[config.mk]
export PLATFORM = ihp-sg13g2
export DESIGN_NAME = bin2roman_stream
export DESIGN_NICKNAME = d
export VERILOG_FILES = /design/src/rtl/bin2roman_pkg.sv /design/src/rtl/bin2roman_stream_sym_sel.sv /design/src/rtl/bin2roman_stream.sv
export SDC_FILE = /design/constraint.sdc
export NUM_CORES = 1
export LEC_CHECK = 0
export BUFFER_PORTS_ARGS = -buffer_cell sg13g2_buf_2
export CAP_MARGIN = 10
export CORE_MARGIN = 20
export CORE_UTILIZATION = 67
export DETAILED_ROUTE_END_ITERATION = 6
export PLACE_DENSITY = 0.88
export SETUP_SLACK_MARGIN = 0.02
export SYNTH_ARGS = -nofsm -noshare
export SYNTH_HDL_FRONTEND = slang
export SYNTH_SLANG_ARGS = --single-unit
[constraint.sdc]
create_clock -name clk -period 4.5 [get_ports clk]
set_clock_uncertainty 0.1 [all_clocks]
set_input_delay 0.225 -clock clk [delete_from_list [all_inputs] [get_ports clk]]
set_output_delay 0.225 -clock clk [all_outputs]
set_load 0.05 [all_outputs]
[src/rtl/bin2roman_pkg.sv]
// Shared symbol codes, greedy conversion table and FSM states for the
// streaming binary-to-Roman encoder.
package bin2roman_pkg;

    typedef enum logic [2:0] {
        SYM_NULL = 3'd0,
        SYM_I    = 3'd1,
        SYM_V    = 3'd2,
        SYM_X    = 3'd3,
        SYM_L    = 3'd4,
        SYM_C    = 3'd5,
        SYM_D    = 3'd6,
        SYM_M    = 3'd7
    } sym_t;

    typedef enum logic [1:0] {
        ST_IDLE  = 2'd0,
        ST_RUN   = 2'd1,
        ST_DRAIN = 2'd2
    } state_t;

    localparam int TBL_ENTRIES = 13;
    localparam int ROMAN_MAX   = 3999;

    typedef struct packed {
        logic [11:0] value;
        sym_t        sym0;
        sym_t        sym1;
        logic        two_sym;
    } tbl_entry_t;

    // Ordered largest first; two-symbol rows are the subtractive forms.
    function automatic tbl_entry_t tbl_entry(input int idx);
        case (idx)
            0:       tbl_entry = '{12'd1000, SYM_M, SYM_NULL, 1'b0};
            1:       tbl_entry = '{12'd900,  SYM_C, SYM_M,    1'b1};
            2:       tbl_entry = '{12'd500,  SYM_D, SYM_NULL, 1'b0};
            3:       tbl_entry = '{12'd400,  SYM_C, SYM_D,    1'b1};
            4:       tbl_entry = '{12'd100,  SYM_C, SYM_NULL, 1'b0};
            5:       tbl_entry = '{12'd90,   SYM_X, SYM_C,    1'b1};
            6:       tbl_entry = '{12'd50,   SYM_L, SYM_NULL, 1'b0};
            7:       tbl_entry = '{12'd40,   SYM_X, SYM_L,    1'b1};
            8:       tbl_entry = '{12'd10,   SYM_X, SYM_NULL, 1'b0};
            9:       tbl_entry = '{12'd9,    SYM_I, SYM_X,    1'b1};
            10:      tbl_entry = '{12'd5,    SYM_V, SYM_NULL, 1'b0};
            11:      tbl_entry = '{12'd4,    SYM_I, SYM_V,    1'b1};
            12:      tbl_entry = '{12'd1,    SYM_I, SYM_NULL, 1'b0};
            default: tbl_entry = '{12'd0,    SYM_NULL, SYM_NULL, 1'b0};
        endcase
    endfunction

endpackage

[src/rtl/bin2roman_stream_sym_sel.sv]
// Combinational greedy selector: picks the largest table entry not exceeding
// the remainder. rem==0 yields value 0 and a NULL symbol.
module roman_sym_sel
    import bin2roman_pkg::*;
#(
    parameter int BIT_WIDTH   = 12,
    parameter int SUBTRACTIVE = 1
) (
    input  logic [BIT_WIDTH-1:0] rem,
    output logic [BIT_WIDTH-1:0] value,
    output sym_t                 sym0,
    output sym_t                 sym1,
    output logic                 two_sym
);

    tbl_entry_t e;

    // Scan smallest to largest so the last hit is the largest fitting entry.
    always_comb begin
        value   = '0;
        sym0    = SYM_NULL;
        sym1    = SYM_NULL;
        two_sym = 1'b0;
        e       = '0;
        for (int i = TBL_ENTRIES - 1; i >= 0; i--) begin
            e = tbl_entry(i);
            if (((SUBTRACTIVE != 0) || !e.two_sym) && (32'(rem) >= 32'(e.value))) begin
                value   = BIT_WIDTH'(e.value);
                sym0    = e.sym0;
                sym1    = e.sym1;
                two_sym = e.two_sym;
            end
        end
    end

endmodule

[src/rtl/bin2roman_stream.sv]
// Streaming binary-to-Roman encoder: one value in per handshake, one symbol
// out per cycle, final symbol tagged with sym_last (and sym_err on overflow).
module bin2roman_stream
    import bin2roman_pkg::*;
#(
    parameter int BIT_WIDTH   = 12,
    parameter int MAX_VAL     = 3999,
    parameter int SYM_WIDTH   = 3,
    parameter int SUBTRACTIVE = 1
) (
    input  logic                 clk,
    input  logic                 rst_n,
    input  logic                 in_valid,
    output logic                 in_ready,
    input  logic [BIT_WIDTH-1:0] in_data,
    output logic                 sym_valid,
    input  logic                 sym_ready,
    output logic [SYM_WIDTH-1:0] sym,
    output logic                 sym_last,
    output logic                 sym_err
);

    if ((MAX_VAL > ROMAN_MAX) || ((64'd1 << BIT_WIDTH) <= 64'(MAX_VAL)) || (SYM_WIDTH != 3))
    begin : g_bad_params
        $error("bin2roman_stream: MAX_VAL must be <= 3999 and fit BIT_WIDTH; SYM_WIDTH must be 3");
    end

    // Handshakes: a transfer happens on a rising edge where valid and ready are
    // both high. Once raised, sym_valid and its payload stay put until taken;
    // in_ready depends only on registered state, never on in_valid.

    state_t               state_q, state_d;
    logic [BIT_WIDTH-1:0] rem_q, rem_d;
    logic                 pend_valid_q, pend_valid_d;
    sym_t                 pend_sym_q, pend_sym_d;
    logic                 valid_q, valid_d;
    sym_t                 sym_q, sym_d;
    logic                 last_q, last_d;
    logic                 err_q, err_d;

    logic [BIT_WIDTH-1:0] sel_rem, sel_value, greedy_rem;
    sym_t                 sel_sym0, sel_sym1;
    logic                 sel_two, slot_free, load_greedy;

    // In IDLE the selector looks at the incoming value so the first symbol
    // is ready the cycle after accept.
    assign sel_rem = (state_q == ST_IDLE) ? in_data : rem_q;

    roman_sym_sel #(
        .BIT_WIDTH  (BIT_WIDTH),
        .SUBTRACTIVE(SUBTRACTIVE)
    ) u_sel (
        .rem    (sel_rem),
        .value  (sel_value),
        .sym0   (sel_sym0),
        .sym1   (sel_sym1),
        .two_sym(sel_two)
    );

    always_ff @(posedge clk or negedge rst_n) begin
        if (!rst_n) begin
            state_q      <= ST_IDLE;
            rem_q        <= '0;
            pend_valid_q <= 1'b0;
            pend_sym_q   <= SYM_NULL;
            valid_q      <= 1'b0;
            sym_q        <= SYM_NULL;
            last_q       <= 1'b0;
            err_q        <= 1'b0;
        end else begin
            state_q      <= state_d;
            rem_q        <= rem_d;
            pend_valid_q <= pend_valid_d;
            pend_sym_q   <= pend_sym_d;
            valid_q      <= valid_d;
            sym_q        <= sym_d;
            last_q       <= last_d;
            err_q        <= err_d;
        end
    end

    always_comb begin
        state_d      = state_q;
        rem_d        = rem_q;
        pend_valid_d = pend_valid_q;
        pend_sym_d   = pend_sym_q;
        valid_d      = valid_q;
        sym_d        = sym_q;
        last_d       = last_q;
        err_d        = err_q;
        slot_free    = !valid_q || sym_ready;
        greedy_rem   = sel_rem - sel_value;
        load_greedy  = 1'b0;

        case (state_q)
            ST_IDLE: begin
                if (in_valid) begin
                    if ((in_data == '0) || (in_data > BIT_WIDTH'(MAX_VAL))) begin
                        sym_d        = SYM_NULL;
                        valid_d      = 1'b1;
                        last_d       = 1'b1;
                        err_d        = (in_data != '0);
                        rem_d        = '0;
                        pend_valid_d = 1'b0;
                        state_d      = ST_DRAIN;
                    end else begin
                        load_greedy = 1'b1;
                    end
                end
            end
            ST_RUN: begin
                if (slot_free) begin
                    if (pend_valid_q) begin
                        sym_d        = pend_sym_q;
                        valid_d      = 1'b1;
                        last_d       = (rem_q == '0);
                        err_d        = 1'b0;
                        pend_valid_d = 1'b0;
                        if (rem_q == '0) state_d = ST_DRAIN;
                    end else begin
                        load_greedy = 1'b1;
                    end
                end
            end
            ST_DRAIN: begin
                if (sym_ready) begin
                    valid_d = 1'b0;
                    sym_d   = SYM_NULL;
                    last_d  = 1'b0;
                    err_d   = 1'b0;
                    state_d = ST_IDLE;
                end
            end
            default: state_d = ST_IDLE;
        endcase

        if (load_greedy) begin
            sym_d        = sel_sym0;
            pend_sym_d   = sel_sym1;
            pend_valid_d = sel_two;
            rem_d        = greedy_rem;
            valid_d      = 1'b1;
            err_d        = 1'b0;
            last_d       = (greedy_rem == '0) && !sel_two;
            state_d      = last_d ? ST_DRAIN : ST_RUN;
        end
    end

    assign in_ready  = (state_q == ST_IDLE);
    assign sym_valid = valid_q;
    assign sym       = SYM_WIDTH'(sym_q);
    assign sym_last  = last_q;
    assign sym_err   = err_q;

endmodule

======== Yosys cells after proc, flatten, opt, wreduce, memory -nomap -nowiden ========
Cells that the tools add are included.
word-level totals
  bits in registers ....................... 24
  bits of input ports ..................... 16
  word-level logic and storage cells ...... 148
cells by class
  add/sub/neg operators ................... 1
  $lt $le $gt $ge ......................... 14
  equality and inequality tests ........... 8
  mux-type cells .......................... 98
  reductions and logical operators ........ 19
operator list
  cell                                                   number
  2-to-1 mux 12 bit                                      17
  2-to-1 mux 3 bit                                       29
  logical NOT 12 bit                                     3
  2-to-1 mux 1 bit                                       36
  >= comparator 12 x 10 -> 1 bit, second input constant  2
  >= comparator 12 x 3 -> 1 bit, second input constant   2
  >= comparator 12 x 4 -> 1 bit, second input constant   2
  >= comparator 12 x 6 -> 1 bit, second input constant   2
  >= comparator 12 x 7 -> 1 bit, second input constant   2
  >= comparator 12 x 9 -> 1 bit, second input constant   2
  2-to-1 mux 2 bit                                       9
  >= comparator 12 x 1 -> 1 bit, second input constant   1
  > comparator 12 bit, second input constant             1
  != test 3 bit, second input constant                   4
  AND reduction 6 bit                                    2
  nonzero test 12 bit                                    1
  subtractor 12 bit                                      1
  case mux 1 bit (3 select lines)                        3
  case mux 3 bit (3 select lines)                        1
  case mux 2 bit (3 select lines)                        1
  nonzero test 2 bit                                     3
  case mux 1 bit (2 select lines)                        2
  AND reduction 4 bit                                    1
  nonzero test 4 bit                                     1
  other kinds (10)                                       12

======== Logic depth before layout (Yosys ltp) ========
Gate-level depths: netlist of the first run.
  word-level depth ........................ 21
  depth in mapped cells ................... 16
  depth with buffers taken out ............ 12

======== Modules after synthesis ========
From an unflattened synthesis of the first run, not the netlist that was laid out.
second synthesis, totals
  cell total of the unflattened synthesis .. 398
  area total of the unflattened synthesis .. 4911.2 um^2
modules (own cells, without submodules)
  module            times used  cells each  area each (um^2)
  bin2roman_stream  1           300         4029.6
  roman_sym_sel     1           98          881.6

======== Least setup slack after synthesis of the first run ========
No wires, ideal clock.
  kind .................................... register to register
  start point ............................. register state_q[0]
  end point ............................... register state_q[1]
  library setup time ...................... 131 ps
  data arrival time ....................... 2017 ps
  data required time ...................... 4269 ps
  slack ................................... 2252 ps
  cell stages (with the launch flop) ...... 17
  path buffers ............................ 4
  cell sequence ........................... dfrbpq_1 or2_2 buf_8 inv_8 buf_8 mux2_1 buf_2 nand4_1 nand4_1 a221oi_1 buf_2 xnor2_1 a21oi_1 a221oi_1 xnor2_1 nand4_1 o21ai_1
between the ends
  cells in the longest elaborated chain, start to end .. 21
  elaborated cells on any way between the ends .. 57
RTL lines
  item                             RTL line                                        RTL
  start, declared                  bin2roman_stream.sv:32                          state_t state_q, state_d;
  start signal, assigned           bin2roman_stream.sv:71                          state_q <= state_d;
  logical NOT 2 bit                bin2roman_stream.sv:47, bin2roman_stream.sv:95
  2-to-1 mux 12 bit                bin2roman_stream.sv:47                          assign sel_rem = (state_q == ST_IDLE) ? in_data : rem_q;
  >= comparator 12 x 1 -> 1 bit    bin2roman_stream_sym_sel.sv:27                  if (((SUBTRACTIVE != 0) || !e.two_sym) && (32'(rem) >= 32'(e.value))) begin
  2-to-1 mux 1 bit                 bin2roman_stream_sym_sel.sv:27
  2-to-1 mux 12 bit (12 in a row)  bin2roman_stream_sym_sel.sv:27
  subtractor 12 bit                bin2roman_stream.sv:92                          greedy_rem = sel_rem - sel_value;
  logical NOT 12 bit               bin2roman_stream.sv:144                         last_d = (greedy_rem == '0) && !sel_two;
  logical AND 1 bit                bin2roman_stream.sv:144
  2-to-1 mux 2 bit                 bin2roman_stream.sv:145                         state_d = last_d ? ST_DRAIN : ST_RUN;
  2-to-1 mux 2 bit                 bin2roman_stream.sv:137                         if (load_greedy) begin
Parallel ways exist; a longest one is shown, timed or not.
A chain may end at the register's enable or synchronous reset.

======== Final worst setup path of the first run ========
  start point ............................. register state_q[1]
  end point ............................... register last_q, in the netlist sym_last
between the ends
  cells in the longest elaborated chain, start to end .. 20
  elaborated cells on any way between the ends .. 56
RTL lines
  item                             RTL line                                        RTL
  logical NOT 2 bit                bin2roman_stream.sv:47, bin2roman_stream.sv:95
  2-to-1 mux 12 bit                bin2roman_stream.sv:47
  >= comparator 12 x 1 -> 1 bit    bin2roman_stream_sym_sel.sv:27
  2-to-1 mux 1 bit                 bin2roman_stream_sym_sel.sv:27
  2-to-1 mux 12 bit (12 in a row)  bin2roman_stream_sym_sel.sv:27
  subtractor 12 bit                bin2roman_stream.sv:92
  logical NOT 12 bit               bin2roman_stream.sv:144
  logical AND 1 bit                bin2roman_stream.sv:144
  2-to-1 mux 1 bit                 bin2roman_stream.sv:137
  end signal, assigned             bin2roman_stream.sv:77                          last_q <= last_d;
  end, declared                    bin2roman_stream.sv:38                          logic last_q, last_d;
Parallel ways exist; a longest one is shown, timed or not.

==> flow_summary.yaml, run 1 <==
status:
  status: "finished clean"
global_route:
  grt_first_pass_wirelength_microns: 17500
  grt_pass1_vias: 2751
  grt_start_max_net_pins: 9
  grt_antenna_before_repair: 0
  gr-total-overflow: 0
  track_usage: 0.0973
critical_path:
  cp_max_fo: 8
  worstSetupPathType: "flop to flop"
  crit_required_ns: 4.46
  end_kind: "flop"
  rr_worst_depth: 13
  rr_endpoint: "sym_last$_DFFE_PN0P_"
  r2r_slack_ns: 1.35
  arrival_ns: 3.11
  start_kind: "flop"
  timing.rr.start: "state_q[1]$_DFFE_PN0P_"
clocking:
  cts_resized: 0
  cts_max_path_buffers: 2
  cts_sinks: 24
  cts_made_buffers: 5
  cts_root_buf: "buf_4"
  cts_tree: "built"
  cts_max_level: 2
  clk_pin_slew_ns: 0.04
  cts_setup_buffers: 0
  postCtsHoldBufs: 0
  clk_latency_ns: 0.19
drt:
  wl_metal2_microns: 4900
  ant_nets: 0
  wirelength_microns: 10900
  num_vias: 2970
  dr.pass1.iters: 5
  viasPerCell: 7.50
  avgRoutedWirePerCell_microns: 27.6
  first_iter_violations: 261
  dr_wl_metal3_microns: 5090
  wl_metal4_microns: 917
  drc: 0
timing:
  period_share: 0.699
  max-slew-margin-rel: 0.831
  rsz0062_at_grt: "no"
  drv_fanout: 0
  fmax_ghz: 0.318
  setup_violations: 0
  period_minus_slack_ns: 3.15
  tightest_slew_ns: 0.423
  hold_viol: 0
  fin_tns_setup_ns: 0
  drv_slew: 0
yosys:
  synth_top_area_share: 0.246
  synth.area.top_cells: "dfrbpq_1, mux2_1, o21ai_1"
  yosysSeqAreaShare: 0.246
  syn_avg_cell_area_sq_um: 12.6
  ys_ff_latch: 24
  ys_warn_count: 1
  synth_area_leader_cell: "dfrbpq_1"
  syn_area_sq_um: 4780
  synthCells: 379
  yosysUniqueCellTypes: 35
  syn_nets: 395
placement:
  dp_hpwl_microns: 8820
  place_congestion: 0.543
  port_buffers: 22
job:
  cap_violations: 0
hold_path:
  hp-class: "primary input to flop"
  min_to: "rem_q[11]$_DFFE_PN0P_"
  hold_path_depth: 3
  hp-start: "in_data[11]"
floorplanning:
  initial_core_util: 0.716
  rows: 21
  taps: 0
  die-width_microns: 124
  die_height_microns: 124
  core_area_sq_um: 6670
  io_pins: 23
  die_area_sq_um: 15500
final_layout:
  syn_to_final_growth_pct: 1.86
  drive_gt1_frac: 0.0884
  nNetsFinal: 414
  n_antenna_cell: 0
## layout by cell type (no fill, tap or decap), types with 12 or more instances in the layout
cell and count:
buf_2 22, o21ai_1 44, nand3_1 13, nor2_1 31, nor4_1 12, inv_1 22, a21o_1 12, mux2_1 24
dfrbpq_1 24, a21oi_1 27, buf_1 17, nand2_1 44, nor3_1 16
## cell usage after synthesis, drive strengths merged
library cell,count
a21o,12
a21oi,30
a221oi,9
a22oi,11
and2,2
and3,2
and4,2
buf,27
dfrbpq,24
inv,23
mux2,24
nand2,45
nand2b,6
nand3,13
nand3b,1
nand4,11
nor2,32
nor2b,5
nor3,17
nor4,12
o21ai,44
or2,7
or3,3
or4,2
xnor2,9
xor2,6
## final cells by class
type	instances	area, sq um
multi-input cells	305	3160
fillers	320	1800
flip-flops and latches	24	1180
repair buffers	39	323
inverters	23	138
clock buffers	5	72.6
## registers in the layout, summed over array words and instances (netlist names)
name	cells
state_q	2
sym_err	1
sym_valid	1
pend_valid_q	1
pend_sym_q	3
sym_last	1
rem_q	12
sym	3
## metal layers
metal / vias up / track usage / share of wire
Metal1: 1404 / - / -
Metal2: 1383 / 0.241 / 0.45
Metal3: 180 / 0.157 / 0.47
Metal4: 3 / 0.00181 / 0.084
Metal5: - / 0 / 0.00037
## stage by stage
stage	hold WS, ns	std cells	area [sq um]	util	setup WS (ns)
final	0.131	396	4870	0.730	1.35
after global routing	0.124	396	4870	0.730	1.16
after CTS	0.123	396	4870	0.730	1.47
after detailed placement	0.194	391	4790	0.719	1.51
after global placement	0.188	391	4790	0.719	1.59
after floorplan	0.168	379	4780	-	2.25
## critical path, stage by stage (launching register included)
cell      delay, ns
dfrbpq_1       0.24
or2_2          0.19
buf_1          0.17
buf_1          0.19
mux2_1         0.29
nor4_1         0.23
nor2_1         0.11
a221oi_1       0.39
xnor2_1        0.22
a21oi_1        0.11
a221oi_1       0.28
xnor2_1        0.21
nand4_1        0.19
o21ai_1        0.11
## worst max path at each step
stage,from,to,slack (ns)
after CTS,state_q[0]$_DFFE_PN0P_,sym_last$_DFFE_PN0P_,1.47
after floorplan,state_q[0]$_DFFE_PN0P_,state_q[1]$_DFFE_PN0P_,2.25
final,state_q[1]$_DFFE_PN0P_,sym_last$_DFFE_PN0P_,1.35
after global routing,state_q[0]$_DFFE_PN0P_,state_q[1]$_DFFE_PN0P_,1.16
after global placement,state_q[0]$_DFFE_PN0P_,state_q[1]$_DFFE_PN0P_,1.59
after detailed placement,state_q[0]$_DFFE_PN0P_,sym_last$_DFFE_PN0P_,1.51
## cells by family (layout without fill, tap and decap cells)
family                 Yosys count  after routing  share of synthesized area
AO/OA/AOI/OAI                  106            106                      0.228
XOR/XNOR                        15             15                     0.0456
buffers and inverters           50             67                     0.0931
flip-flops                      24             24                      0.246
multiplexers                    24             24                     0.0912
AND/OR/NAND/NOR                160            160                      0.296
Power of run 1 is left out: the tool's default activity adds up to more than one toggle a clock period on the data nets, which glitch-free logic cannot reach.
==> run 2: changes to the inputs <==
Settings changed: CORE_UTILIZATION 67 to 56, PLACE_DENSITY 0.88 to 0.78.
Clock period 4.5 ns to 2.85 ns, I/O delays scaled along.
==> flow_summary.yaml, run 2 (synthesis results as in run 1) <==
timing:
  fmax_ghz: 0.362
  drv_fanout: 0
  tightest_slew_ns: 0.325
  period_minus_slack_ns: 2.76
  hold_viol: 0
  period_share: 0.970
  hold_ws_ns: 0.0322
  max-slew-margin-rel: 0.870
  drv_slew: 0
  setup_violations: 0
floorplanning:
  initial_core_util: 0.596
  io_pins: 23
  die_area_sq_um: 17500
  taps: 0
  rows: 23
  die_height_microns: 132
  die-width_microns: 132
  core_area_sq_um: 8010
critical_path:
  slowest_delay_ns: 0.26
  worstSetupPathType: "flop to flop"
  start_kind: "flop"
  arrival_ns: 2.72
  crit_slowest_cell: "a221oi_1"
  cpLargestDelayFamily: "compound AO/OA/AOI/OAI gates"
  cp_max_fo: 8
  cp_cell_sequence: "or2_2, inv_8, buf_1, mux2_2, a221oi_1, or3_1, nand4_1, a22oi_1, o21ai_1, a221oi_1, xnor2_1, buf_2, nand4_1, o21ai_1"
  crit_buf_inv: 3
  end_kind: "flop"
  crit_required_ns: 2.80
global_route:
  grt_pass1_vias: 2802
  grt_first_pass_wirelength_microns: 17600
  grt_start_max_net_pins: 9
  track_usage: 0.0872
  gr-total-overflow: 0
  grt_antenna_before_repair: 0
drt:
  avgRoutedWirePerCell_microns: 27.3
  dr.pass1.iters: 7
  num_vias: 3002
  viasPerCell: 7.22
  ant_nets: 0
  first_iter_violations: 379
  wirelength_microns: 11400
  drc: 0
clocking:
  cts_sinks: 24
  cts_made_buffers: 5
  clk_pin_slew_ns: 0.04
  clk_latency_ns: 0.19
  cts_root_buf: "buf_4"
  cts_max_path_buffers: 2
  cts_tree: "built"
  cts_max_level: 2
hold_path:
  hp-class: "primary input to asynchronous set/reset pin"
job:
  cap_violations: 0
final_layout:
  multi_input_area_sq_um: 3220
  seq_area_sq_um: 1180
  n_antenna_cell: 0
  layout_common_cells: "nand2_1, o21ai_1, buf_1"
  largest_register_ffs: 12
  syn_to_final_growth_pct: 6.27
  drive_gt1_frac: 0.113
  largest_register: "rem_q"
  nNetsFinal: 434
  fillers: 448
  final_util: 0.634
placement:
  port_buffers: 22
  place_congestion: 0.531
  dp_hpwl_microns: 9190
status:
  status: "finished clean"
-- run 2: cell count changes in the layout (fill, tap and decap cells not counted), sizes merged --
cell  before  now
buf       44   64
-- run 2: final timing paths --
path	startpoint	end	slack (ns)	cells after the start
worst max register to register	state_q[0]$_DFFE_PN0P_	sym_last$_DFFE_PN0P_	0.09	14
worst min-delay path	rst_n	sym_err$_DFFE_PN0P_	0.03	1
worst min register to register	pend_sym_q[0]$_DFFE_PN0P_	pend_sym_q[0]$_DFFE_PN0P_	0.20	2
max in group asynchronous	rst_n	rem_q[6]$_DFFE_PN0P_	2.34	2
worst max-delay path	state_q[0]$_DFFE_PN0P_	sym_last$_DFFE_PN0P_	0.09	14
min in group clk	in_data[11]	rem_q[11]$_DFFE_PN0P_	0.06	3
-- run 2: routing by layer --
metal   wire, microns  share of wire  global-route usage
Metal4            819          0.072             0.00269
Metal3           5170           0.45               0.142
Metal5             17         0.0015                   0
Metal2           5370           0.47               0.213
-- run 2: metrics by stage --
step                instance area [sq um]  std cells  TNS, ns  worst slack [ns]
floorplan                            4780        379        0             0.602
global placement                     4840        398        0             0.136
detailed placement                   4840        398        0            0.0818
CTS                                  4920        403        0            0.0480
global route                         5080        416  -0.0689           -0.0523
finish                               5080        416        0            0.0850
-- run 2: timing repair --
action	in CTS	in global routing
gates resized for setup	0	8
setup buffers	0	13
hold buffers	0	0
endpoints found under the setup margin	0	5
hold endpoints to repair	0	0
-- run 2: final cells by class --
cell class	instances	area share
clock buffers	5	0.0143
inverters	23	0.0272
multi-input cells	305	0.633
flip-flops and latches	24	0.232
repair buffers	59	0.0936
Power of run 2 is left out for the same reason.
==> run 3: changes to the inputs <==
Settings changed: CORE_UTILIZATION 56 to 67, PLACE_DENSITY 0.78 to 0.88.
Clock period 2.85 ns to 3.56 ns, I/O delays scaled along.
==> flow_summary.yaml, run 3 (synthesis results as in run 1) <==
floorplanning:
  initial_core_util: 0.716
  rows: 21
  die-width_microns: 124
  die_height_microns: 124
  io_pins: 23
  die_area_sq_um: 15500
  core_area_sq_um: 6670
  taps: 0
final_layout:
  drive_gt1_frac: 0.0884
  nNetsFinal: 414
  syn_to_final_growth_pct: 1.86
  n_antenna_cell: 0
  largest_register: "rem_q"
  layout_common_cells: "nand2_1, o21ai_1, nor2_1"
  largest_register_ffs: 12
drt:
  drc: 0
  avgRoutedWirePerCell_microns: 28.0
  viasPerCell: 7.59
  ant_nets: 0
  first_iter_violations: 271
  dr.pass1.iters: 5
  num_vias: 3006
  wirelength_microns: 11100
critical_path:
  end_kind: "flop"
  timing.rr.start: "state_q[1]$_DFFE_PN0P_"
  crit_slowest_cell: "nor4_1"
  r2r_slack_ns: 0.38
  rr_worst_depth: 13
  cp_cell_sequence: "or2_2, buf_1, buf_1, mux2_1, nand2b_1, nor4_1, a221oi_1, xnor2_1, a21oi_1, a221oi_1, xnor2_1, nand4_1, o21ai_1"
  start_kind: "flop"
  worstSetupPathType: "flop to flop"
  slowest_delay_ns: 0.41
  crit_required_ns: 3.52
  crit_buf_inv: 2
  cp_max_fo: 8
  cpLargestDelayFamily: "simple AND/OR/NAND/NOR gates"
  crit_start: "state_q[1]$_DFFE_PN0P_"
  arrival_ns: 3.14
  crit_cells: 13
  rr_endpoint: "state_q[1]$_DFFE_PN0P_"
clocking:
  cts_tree: "built"
  cts_resized: 0
  cts_max_path_buffers: 2
  clk_pin_slew_ns: 0.05
  cts_setup_buffers: 0
  cts_sinks: 24
  postCtsHoldBufs: 0
  clk_latency_ns: 0.19
  cts_max_level: 2
  cts_root_buf: "buf_4"
  cts_made_buffers: 5
global_route:
  track_usage: 0.0971
  grt_first_pass_wirelength_microns: 17700
  grt_start_max_net_pins: 9
  gr-total-overflow: 0
  grt_pass1_vias: 2824
  grt_antenna_before_repair: 0
timing:
  drv_fanout: 0
  rsz0062_at_grt: "no"
  fmax_ghz: 0.314
  period_minus_slack_ns: 3.18
  setup_violations: 0
  drv_slew: 0
  fin_tns_setup_ns: 0
  period_share: 0.895
  max-slew-margin-rel: 0.823
  tightest_slew_ns: 0.444
  hold_viol: 0
job:
  cap_violations: 0
placement:
  dp_hpwl_microns: 9040
  place_congestion: 0.530
  port_buffers: 22
status:
  status: "finished clean"
hold_path:
  hp-start: "in_data[11]"
  hold_path_depth: 3
  min_to: "rem_q[11]$_DFFE_PN0P_"
  hp-class: "primary input to flop"
==> run 3: worst max path at each step <==
stage | end | slack [ns]
final | state_q[1]$_DFFE_PN0P_ | 0.38
after global routing | state_q[1]$_DFFE_PN0P_ | 0.21
after CTS | state_q[1]$_DFFE_PN0P_ | 0.51
after detailed placement | state_q[1]$_DFFE_PN0P_ | 0.53
after global placement | state_q[1]$_DFFE_PN0P_ | 0.69
after floorplan | state_q[1]$_DFFE_PN0P_ | 1.31
==> run 3: worst min-delay path, delay by kind of cell <==
kind                   cells  cell delay (ns)
buffers and inverters      1             0.08
AO/OA/AOI/OAI              1             0.04
AND/OR/NAND/NOR            1             0.04
==> run 3: per-stage QoR <==
step / worst slack [ns] / cells / instance area [sq um] / utilization / hold slack (ns)
after floorplan: 1.31 / 379 / 4780 / - / 0.168
after global placement: 0.694 / 391 / 4790 / 0.719 / 0.186
after detailed placement: 0.528 / 391 / 4790 / 0.719 / 0.188
after CTS: 0.506 / 396 / 4870 / 0.730 / 0.0818
after global routing: 0.208 / 396 / 4870 / 0.730 / 0.0966
final: 0.375 / 396 / 4870 / 0.730 / 0.0869
==> run 3: layout make-up <==
| class | count | area (sq um) |
|---|---|---|
| Clock buffer | 5 | 72.6 |
| Fill cell | 322 | 1800 |
| Inverter | 23 | 138 |
| Multi-Input combinational cell | 305 | 3160 |
| Sequential cell | 24 | 1180 |
| Timing Repair Buffer | 39 | 323 |
==> run 3: layer usage <==
metal | wire length, microns | global-route usage | part of all wire | vias up
Metal1 | - | - | - | 1401
Metal4 | 956 | 0.00331 | 0.086 | 8
Metal5 | 46 | 0 | 0.0041 | -
Metal3 | 5110 | 0.156 | 0.46 | 197
Metal2 | 4970 | 0.240 | 0.45 | 1400
Power of run 3 is left out for the same reason.
